### src/rtl/pipe_stagereg.sv
// rtl/pipe_stagereg.sv - DEPTH-stage valid/payload pipeline register with stall, flush and occupancy.
// Optional bubble counter output bubble_cnt is built only when PIPE_STAGEREG_PERFCNT_EN is defined.
module pipe_stagereg #(
  parameter int DATA_W = 32,
  parameter int DEPTH  = 1
) (
  input  logic              clk,
  input  logic              reset,
  input  logic              in_valid,
  input  logic [DATA_W-1:0] in_data,
  input  logic              stall,
  input  logic              flush,
  output logic              in_ready,
  output logic              out_valid,
  output logic [DATA_W-1:0] out_data,
  output logic [3:0]        occupancy
`ifdef PIPE_STAGEREG_PERFCNT_EN
  ,
  output logic [31:0]       bubble_cnt
`endif
);

  logic [DEPTH-1:0]  r_valid;
  logic [DATA_W-1:0] r_data [DEPTH];
  logic [3:0]        w_occ;

  // Valid bits obey flush; payloads only obey stall, so bubbles keep carrying data.
  always_ff @(posedge clk or negedge reset) begin
    if (!reset) begin
      r_valid <= '0;
      for (int k = 0; k < DEPTH; k++) begin
        r_data[k] <= '0;
      end
    end else begin
      if (flush) begin
        r_valid <= '0;
      end else if (!stall) begin
        r_valid[0] <= in_valid;
        for (int k = 1; k < DEPTH; k++) begin
          r_valid[k] <= r_valid[k-1];
        end
      end
      if (!stall) begin
        r_data[0] <= in_data;
        for (int k = 1; k < DEPTH; k++) begin
          r_data[k] <= r_data[k-1];
        end
      end
    end
  end

  always_comb begin
    w_occ = '0;
    for (int k = 0; k < DEPTH; k++) begin
      w_occ = w_occ + 4'(r_valid[k]);
    end
  end

  assign in_ready  = ~stall;
  assign out_valid = r_valid[DEPTH-1];
  assign out_data  = r_data[DEPTH-1];
  assign occupancy = w_occ;

`ifdef PIPE_STAGEREG_PERFCNT_EN
  logic [31:0] r_bubble_cnt;

  always_ff @(posedge clk or negedge reset) begin
    if (!reset) begin
      r_bubble_cnt <= '0;
    end else if (!stall && !r_valid[DEPTH-1] && (r_bubble_cnt != 32'hFFFF_FFFF)) begin
      r_bubble_cnt <= r_bubble_cnt + 32'd1;
    end
  end

  assign bubble_cnt = r_bubble_cnt;
`endif

endmodule

### config.mk
export PLATFORM = asap7
export DESIGN_NAME = pipe_stagereg
export DESIGN_NICKNAME = d
export VERILOG_FILES = /design/src/rtl/pipe_stagereg.sv
export SDC_FILE = /design/constraint.sdc
export NUM_CORES = 1
export LEC_CHECK = 0
export BUFFER_PORTS_ARGS = -buffer_cell BUFx2_ASAP7_75t_R
export CAP_MARGIN = 20
export CORE_UTILIZATION = 35
export CORNER = BC
export DETAILED_ROUTE_END_ITERATION = 8
export GPL_TIMING_DRIVEN = 0
export PLACE_DENSITY = 0.72
export SKIP_LAST_GASP = 1
export SYNTH_ARGS = -nofsm -noshare
export SYNTH_HDL_FRONTEND = slang
export SYNTH_SLANG_ARGS = --single-unit
export TNS_END_PERCENT = 50
### constraint.sdc
# times in ps, capacitances in fF
create_clock -name clk -period 130 [get_ports clk]
set_input_delay 26 -clock clk [delete_from_list [all_inputs] [get_ports clk]]
set_output_delay 26 -clock clk [all_outputs]
set_load 2 [all_outputs]
**Word level (Yosys, flattened, before mapping)**

Cells that the tools add are included.

- Latch bits: 0
- Word-level logic and storage cells: 6
- Bits in writable memories: 0
- Memories: 0
- Bits in registers: 33
- ROM bits: 0

- $lt $le $gt $ge: 0
- Multiply operators: 0
- Muxes and demuxes: 2
- Bitwise operators: 1
- Shift operators: 0
- $add $sub $neg: 0
- Equal/unequal tests: 1
- Reductions and logical operators: 0
- Divide/modulo/power cells: 0

Operator list:

| kind | number |
|---|---|
| 2-to-1 mux 1 bit | 2 |
| inequality test 2 x 1 -> 1 bit, second input constant | 1 |
| NOT 1 bit | 1 |

**Longest topological paths before layout**

Gate-level depths: netlist (run 1).

- Depth after elaboration: 2
- Depth in mapped cells: 3
- Mapped depth without buffers: 3

**Worst setup path after synthesis (run 1)**

Ideal clock, no wire load.

- Path kind: register to output
- From: register r_valid (netlist: out_valid)
- To: output port occupancy[0]
- Path slack: 34.3 ps
- Required time: 104.0 ps
- Stages on the path, launching flop included: 3
- Arrival: 69.7 ps
- Cell sequence: DFFASRHQNx1 -> INVx1 -> BUFx2

RTL lines:

| item | RTL line | text |
|---|---|---|
| start: declaration | 23 | `logic [DEPTH-1:0] r_valid;` |
| start signal: indexed assignment | 40 | `r_valid[k] <= r_valid[k-1];` |
| end: declaration | 16 | `output logic [3:0] occupancy` |

No word-level cell between the ends.

**Worst setup path after layout (run 1)**

- From: register r_valid (netlist: out_valid)
- To: output port occupancy[0]

No word-level cell between the ends.

==> results.cfg, run 1 <==
[global_routing]
grt_overflow = 0
grt_pass1_vias = 1735
grt_max_degree = 34
grtUsageTotal = 0.0608
grt_pass1_wl_um = 747

[yosys]
syn_inst = 146
synth.top_cell.area_share = 0.583
ys_warn_count = 1
ys_seq_area_frac = 0.583
synth_area_per_cell_sq_um = 0.147
synth_top_area_cell = DFFASRHQNx1
synth_area_leaders = DFFASRHQNx1 (58%), AO21x2 (14%), AND2x2 (13%), INVx1 (6.7%), BUFx6f (2.0%)
synth-seq-cells = 33
syn_area_sq_um = 21.5
synth_cell_types = 14

[setup_path]
cp.arrival_ps = 115
r2r_cells = 5
crit_type = reg2out
critPathLaunchType = flip-flop
r2r-start = out_data[17]
slowest_delay_ps = 45
critPathSlowestCell = DFFASRHQNx1
crit_path_end = occupancy[0]
cp_num_buf_inv = 3
reg2reg_setup_slack_ps = 20
required_ps = 104
cp_max_fo = 3
r2r_end = out_data[17]
startpoint = out_valid
path_cells = INVx2, BUFx3, BUFx6f
cp.depth = 3
critPathCaptureType = output port
path_delay_family = flip-flops

[final_layout]
fin_cells = 356
final_common_cell = BUFx2
final_cell_mix = BUFx2 (93), DFFASRHQNx1 (33), TIEHIx1 (33)
final_core_utilization = 0.581
stdcell_area_sq_um = 34.2
insertedDiodeCount = 0
layout-drive-gt1-share = 0.643
nets = 336
area_growth_syn_to_layout_pct = 59.2

[route]
avgViaCountPerCell = 4.88
postRouteAntennaNets = 0
wire_per_inst_um = 1.31
drt_iter0_drc = 19
vias = 1738
drc = 0
drt_wl_total_um = 467
drtPass1Iterations = 2

[outcome]
status = finished, violations left
violations = setup timing

[clock_tree]
clock_latency_ps = 36
cts_max_level = 2
clk_pin_slew_ps = 23
cts-root-buf = BUFx2
clock_sinks = 33
cts_buffers = 5
cts_tree = done
clock_path_buffers = 2

[floorplan]
start_util = 0.365
die_h_um = 9.83
core_sq_um = 58.8
io_pins = 75
fp.dieArea_sq_um = 96.6
die_width_um = 9.83
row_count = 28

[place]
placed_area_sq_um = 29.8
post-dp-hpwl_um = 333
dpl_worst_slack_ps = 5.62
place_congestion = 0.514
place_inst = 307
io_buffers = 71

[timing]
worst_pin_slew_ps = 109
setup_viol = 9
relSlewSlack = 0.659
rsz0062_at_grt = true
max_freq_mhz = 7080
tns_ps = -17.9
fin_ws_ps = -11.2
fin_worst_skew_ps = 0
fin_crit_sh = 1.09
hold_viol_final = 0
slew_viol_final = 0
min_period_ps = 141

[power_and_ir_drop]
power_density_mw_per_mm2 = 26400
irDropWorstVdd_mv = 6.35
p_leak_nw = 16.6

[job]
max_cap_viol_count = 0

[worst_hold_path]
hold_path_class = in2async
-- Yosys cell counts, drive strengths merged --
| master | count |
|---|---|
| TIELO | 1 |
| AND2 | 32 |
| TIEHI | 1 |
| INV | 34 |
| AO21 | 32 |
| BUF | 10 |
| NAND2 | 2 |
| DFFASRHQN | 33 |
| AOI21 | 1 |
-- worst min path at each step --
stage	startpoint	endpoint	slack (ps)	depth (start not counted)
2_1_floorplan	reset	out_data[0]	9	0
3_3_place_gp	flush	out_valid	32	2
3_5_place_dp	flush	out_valid	32	2
4_1_cts	in_data[1]	out_data[1]	0.1	2
5_1_grt	reset	out_data[28]	5	1
6_report	reset	out_data[28]	2	1
-- final cells by class --
class,count,area (sq um)
Multi-Input combinational cell,67,6.31
Timing Repair Buffer,112,8.62
Clock buffer,8,0.948
Fill cell,307,24.6
Sequential cell,33,12.5
Buffer,10,1.04
Tie cell,36,1.57
Tap cell,56,1.63
Inverter,34,1.55
-- sequential cells by signal, indices dropped and copies added, names as in the netlist --
signal,cells
out_data,32
out_valid,1
-- repair_timing --
item / 4_1_cts / 5_1_grt
resized for setup: 17 / 6
hold buffers: 28 / 6
setup endpoints to repair: 30 / 34
endpoints found under the hold margin: 27 / 6
pin swaps: 0 / 0
setup buffers: 2 / 5
-- worst register-to-register path, stage delays in order (launching register included) --
cell and delay (ps):
DFFASRHQNx1 41, INVx1 10, BUFx3 13, BUFx3 11, AND2x2 14, AO21x2 11
-- cell families (layout without fill, tap and decap cells) --
logic type	Yosys count	in the layout	share of synthesized area
AO/OA/AOI/OAI	33	33	0.156
buffers and inverters	44	164	0.119
flip-flops	33	33	0.583
AND/OR/NAND/NOR	34	34	0.139
other	2	36	0.00408
-- per-layer routing --
metal	vias to the layer above	routed length (um)	track usage
M7	-	0	0
M6	0	0	0
M5	0	41	0.0412
M4	48	42	0.0287
M3	107	218	0.115
M2	889	164	0.116
M1	694	-	-
-- power by group --
part	internal (mW)	leakage, nW	switching [mW]
sequential	0.334	3.81	0.00995
clock	0.172	0.750	0.126
combinational	0.149	12.0	0.112
total	0.656	16.6	0.248
-- metrics by stage --
stage                     power (mW)  hold slack, ps
after detailed placement       0.572            32.2
final                          0.904            2.25
after global placement         0.570            32.0
after floorplan                0.489            9.10
after CTS                      0.896           0.119
after global routing           0.934            4.81
(Power assumes the default switching activity.)
==> inputs of run 2 (changes only) <==
--- a/config.mk
+++ b/config.mk
@@ -7,12 +7,15 @@
 export LEC_CHECK = 0
 export BUFFER_PORTS_ARGS = -buffer_cell BUFx2_ASAP7_75t_R
 export CAP_MARGIN = 20
+export CORE_ASPECT_RATIO = 1.1
+export CORE_MARGIN = 1.5
 export CORE_UTILIZATION = 35
 export CORNER = BC
 export DETAILED_ROUTE_END_ITERATION = 8
 export GPL_TIMING_DRIVEN = 0
 export PLACE_DENSITY = 0.72
 export SKIP_LAST_GASP = 1
+export SLEW_MARGIN = 30
 export SYNTH_ARGS = -nofsm -noshare
 export SYNTH_HDL_FRONTEND = slang
 export SYNTH_SLANG_ARGS = --single-unit
==> results.cfg, run 2 (synthesized netlist as in run 1, its figures left out) <==
[setup_path]
path_cells = INVx2, BUFx3, BUFx6f
reg2reg_setup_slack_ps = 11
cp_max_fo = 3
required_ps = 104
cp_num_buf_inv = 3
path_delay_family = flip-flops
slowest_delay_ps = 45
crit_type = reg2out
r2r-start = out_valid
critPathLaunchType = flip-flop
cp.arrival_ps = 117
critPathCaptureType = output port
r2r_end = out_valid
critPathSlowestCell = DFFASRHQNx1
r2r_cells = 6

[timing]
fin_worst_skew_ps = 0
worst_pin_slew_ps = 105
fin_crit_sh = 1.10
slew_viol_final = 0
max_freq_mhz = 7000
hold_viol_final = 0
relSlewSlack = 0.671
fin_ws_ps = -12.9
rsz0062_at_grt = true
min_period_ps = 143
tns_ps = -20.5
setup_viol = 3
hold_ws_ps = 5.24

[global_routing]
grt_pass1_vias = 1667
grt_max_degree = 34
grt_pass1_wl_um = 790
grt_overflow = 0
grtUsageTotal = 0.0536

[power_and_ir_drop]
p_comb_frac = 0.319
p_total_mw = 0.800
p_switching_mw = 0.241
pwr-share-seq = 0.430
irDropWorstVdd_mv = 4.22
clockPowerShare = 0.251
power_density_mw_per_mm2 = 23900
p_leak_nw = 16.0
internal_power_mw = 0.559
switching_share = 0.301

[final_layout]
n_fill_cell = 307
final_core_utilization = 0.574
largest_reg_flops = 32
layout-drive-gt1-share = 0.637
area_growth_syn_to_layout_pct = 56.0
fin_cells = 353
final_cell_mix = BUFx2 (92), DFFASRHQNx1 (33), TIEHIx1 (33)
insertedDiodeCount = 0
stdcell_area_sq_um = 33.5
final_common_cell = BUFx2
nets = 331

[job]
max_cap_viol_count = 0

[route]
route.m3.wl_um = 248
postRouteAntennaNets = 0
drtPass1Iterations = 4
vias = 1687
wire_per_inst_um = 1.43
drt_wl_total_um = 504
avgViaCountPerCell = 4.78
wirelength_m2_um = 166
drc = 0
drt_iter0_drc = 22
routed-wl-m4_um = 38

[worst_hold_path]
hold_path_class = in2async

[clock_tree]
cts_buffers = 5
clock_sinks = 33
clock_path_buffers = 2
clk_pin_slew_ps = 21
clock_latency_ps = 36
cts_max_level = 2
cts_tree = done
cts-root-buf = BUFx2

[floorplan]
row_count = 29
die_width_um = 10.5
die_h_um = 11.2
io_pins = 75
fp.dieArea_sq_um = 117
start_util = 0.368
core_sq_um = 58.3

[place]
dpl_worst_slack_ps = 5.96
io_buffers = 71
place_inst = 309
post-dp-hpwl_um = 373
placed_area_sq_um = 29.8
place_congestion = 0.517

[outcome]
status = finished, violations left
violations = setup timing
==> run 2: cell types whose count changed in the layout (fill, tap and decap cells not counted) <==
cell / previous run / this run
BUFx12: 1 / 0
BUFx2: 93 / 92
BUFx3: 29 / 28
BUFx8: 2 / 0
==> run 2: cell type report <==
cell class | count | area [sq um] | area share
buffer | 10 | 1.04 | 0.0309
clock buffer | 8 | 0.583 | 0.0174
inverter | 34 | 1.55 | 0.0461
multi-input combinational | 67 | 6.31 | 0.189
sequential | 33 | 12.5 | 0.374
tap | 58 | 1.69 | 0.0505
tie | 36 | 1.57 | 0.0470
timing repair buffer | 107 | 8.24 | 0.246
==> run 2: worst max path at each step <==
stage | start | slack (ps) | endpoint | cells past startpoint
after detailed placement | stall | 6 | in_ready | 4
final | out_valid | -13 | occupancy[0] | 3
after CTS | out_valid | -13 | occupancy[0] | 3
after floorplan | out_valid | 34 | occupancy[0] | 2
after global routing | out_valid | -19 | occupancy[0] | 3
after global placement | stall | 6 | in_ready | 4
==> run 2: power by group through the flow <==
stage	combinational (mW)	sequential (mW)	clock, mW
3_5_place_dp	0.220	0.353	0
6_report	0.255	0.344	0.201
3_3_place_gp	0.219	0.353	0
2_1_floorplan	0.137	0.352	0
4_1_cts	0.243	0.344	0.207
5_1_grt	0.269	0.346	0.216
==> run 2: repair_timing <==
item	CTS	global route
endpoints found under the hold margin	19	14
endpoints found under the setup margin	32	34
hold buffers	20	14
setup buffers	1	1
resized for setup	18	9
==> run 2: per-layer routing <==
layer  global-route usage  up-vias  share of wire
M7                      0        -              0
M6                      0        0              0
M5                 0.0421        0           0.10
M4                 0.0197       51          0.075
M3                  0.105      114           0.49
M2                 0.0979      838           0.33
M1                      -      684              -
==> inputs of run 3 (changes only) <==
--- a/config.mk
+++ b/config.mk
@@ -5,6 +5,7 @@
 export SDC_FILE = /design/constraint.sdc
 export NUM_CORES = 1
 export LEC_CHECK = 0
+export ABC_AREA = 1
 export BUFFER_PORTS_ARGS = -buffer_cell BUFx2_ASAP7_75t_R
 export CAP_MARGIN = 20
 export CORE_ASPECT_RATIO = 1.1
@@ -13,7 +14,7 @@
 export CORNER = BC
 export DETAILED_ROUTE_END_ITERATION = 8
 export GPL_TIMING_DRIVEN = 0
-export PLACE_DENSITY = 0.72
+export PLACE_DENSITY = 0.73
 export SKIP_LAST_GASP = 1
 export SLEW_MARGIN = 30
 export SYNTH_ARGS = -nofsm -noshare
==> constraint.sdc (replaced) <==
# times in ps, capacitances in fF
create_clock -name clk -period 116 [get_ports clk]
set_input_delay 23.2 -clock clk [delete_from_list [all_inputs] [get_ports clk]]
set_output_delay 23.2 -clock clk [all_outputs]
set_load 2 [all_outputs]
==> results.cfg, run 3 <==
[setup_path]
r2r-start = out_data[1]
startpoint = out_valid
critPathSlowestCell = DFFASRHQNx1
path_cells = INVx1, BUFx3, BUFx6f
critPathLaunchType = flip-flop
reg2reg_setup_slack_ps = 34
required_ps = 93
r2r_cells = 2
slowest_delay_ps = 45
critPathCaptureType = output port
cp_max_fo = 2
crit_type = reg2out
cp.arrival_ps = 118
path_delay_family = flip-flops
r2r_end = out_data[1]
cp_num_buf_inv = 3

[floorplan]
core_sq_um = 62.1
row_count = 30
fp.dieArea_sq_um = 123
die_width_um = 10.7
start_util = 0.368
die_h_um = 11.5
io_pins = 75

[final_layout]
stdcell_area_sq_um = 36.9
final_core_utilization = 0.594
multiInputGateArea_sq_um = 6.82
insertedDiodeCount = 0
nets = 355
n_fill_cell = 332
largest_reg_flops = 32
final_common_cell = BUFx2
area_growth_syn_to_layout_pct = 61.2
final_cell_mix = BUFx2 (86), BUFx3 (53), INVx1 (35)
layout.area.seq_sq_um = 12.5
layout-drive-gt1-share = 0.467

[job]
max_cap_viol_count = 0

[route]
postRouteAntennaNets = 0
drt_wl_total_um = 509
vias = 1770
avgViaCountPerCell = 4.67
drt_iter0_drc = 44
drc = 0
wirelength_m2_um = 191
routed-wl-m4_um = 37
wire_per_inst_um = 1.34
drtPass1Iterations = 2
route.m3.wl_um = 240

[timing]
worst_pin_slew_ps = 108
max_freq_mhz = 7080
slew_viol_final = 0
setup_viol = 34
fin_crit_sh = 1.22
fin_ws_ps = -25.3
fin_worst_skew_ps = 0
hold_viol_final = 0
relSlewSlack = 0.662
rsz0062_at_grt = true
hold_ws_ps = 0.692
min_period_ps = 141

[yosys]
synth.top_cell.area_share = 0.547
synth.most_common_cell = INVx1
synthArstFlopShare = 1.00
synth-seq-cells = 33
syn_inst = 149
ys_seq_area_frac = 0.547
synth_cell_types = 11
synth_area_leaders = DFFASRHQNx1 (55%), AOI21x1 (16%), NOR2x1 (13%), INVx1 (6.7%), BUFx12f (4.6%)
synth_top_area_cell = DFFASRHQNx1
ys.flop_type = DFFASRHQNx1
synth.cells.most_frequent = INVx1 (35), DFFASRHQNx1 (33), NOR2x1 (33), AOI21x1 (32)
syn_area_sq_um = 22.9
synth_area_per_cell_sq_um = 0.154
ys_warn_count = 1

[clock_tree]
clock_path_buffers = 2
cts_buffers = 5
cts_tree = done
clk_pin_slew_ps = 21
clock_latency_ps = 36
clock_sinks = 33
cts_max_level = 2
cts-root-buf = BUFx2

[place]
post-dp-hpwl_um = 371
placed_area_sq_um = 31.2
io_buffers = 70
dpl_worst_slack_ps = 14.3
place_congestion = 0.532

[power_and_ir_drop]
irDropWorstVdd_mv = 5.40
p_leak_nw = 17.5
power_density_mw_per_mm2 = 26200
p_total_mw = 0.967

[global_routing]
grt_max_degree = 34
grtUsageTotal = 0.0530
grt_overflow = 0
grt_pass1_wl_um = 845
grt_pass1_vias = 1818

[worst_hold_path]
hold_path_class = in2async

[outcome]
status = finished, violations left
violations = setup timing
==> run 3: cell count changes after synthesis, moves of 3 or more <==
cell     delta
BUFx12f     +4
AOI21x1    +31
NOR2x1     +33
AO21x2     -29
AO21x1      -3
AND2x2     -31
==> run 3: logic make-up after synthesis <==
kind of cell           Yosys count  synth area share
flip-flops                      33             0.547
buffers and inverters           47             0.151
AND/OR/NAND/NOR                 34             0.130
AO/OA/AOI/OAI                   33             0.168
other                            2           0.00382
==> run 3: final cells by class <==
| cell class | instances | share of cell area |
|---|---|---|
| flip-flops and latches | 33 | 0.339 |
| well taps | 60 | 0.0474 |
| multi-input cells | 67 | 0.185 |
| tie cells | 36 | 0.0427 |
| inverters | 35 | 0.0415 |
| repair buffers | 128 | 0.276 |
| clock buffers | 8 | 0.0158 |
| plain buffers | 12 | 0.0526 |
==> run 3: metrics by stage <==
| step | std cells | setup TNS (ps) |
|---|---|---|
| after floorplan | 183 | 0 |
| after global placement | 313 | 0 |
| after detailed placement | 313 | 0 |
| after CTS | 368 | -536 |
| after global routing | 379 | -622 |
| final | 379 | -443 |
==> run 3: power breakdown <==
part / internal (mW) / leakage (nW) / switching [mW]
clock: 0.0908 / 0.348 / 0.132
combinational: 0.172 / 13.1 / 0.146
sequential: 0.402 / 4.02 / 0.0246
total: 0.665 / 17.5 / 0.302
==> run 3: timing repair <==
| action | CTS | global route |
|---|---|---|
| pin swaps | 0 | 0 |
| resized for setup | 18 | 13 |
| setup endpoints to repair | 34 | 34 |
| hold buffers | 34 | 0 |
| setup buffers | 13 | 11 |
| hold endpoints to repair | 33 | 0 |
==> run 3: how the worst max path moves through the flow <==
| stage | depth (start not counted) | to |
|---|---|---|
| 6_report | 3 | occupancy[0] |
| 3_3_place_gp | 3 | occupancy[0] |
| 3_5_place_dp | 3 | occupancy[0] |
| 4_1_cts | 3 | occupancy[0] |
| 5_1_grt | 3 | occupancy[0] |
| 2_1_floorplan | 2 | occupancy[0] |
==> run 3: metal layers <==
layer	up-vias	global-route usage	share of wire
M5	0	0.0249	0.077
M7	-	0	0
M1	732	-	-
M2	905	0.108	0.38
M6	0	0	0
M4	41	0.0258	0.073
M3	92	0.102	0.47
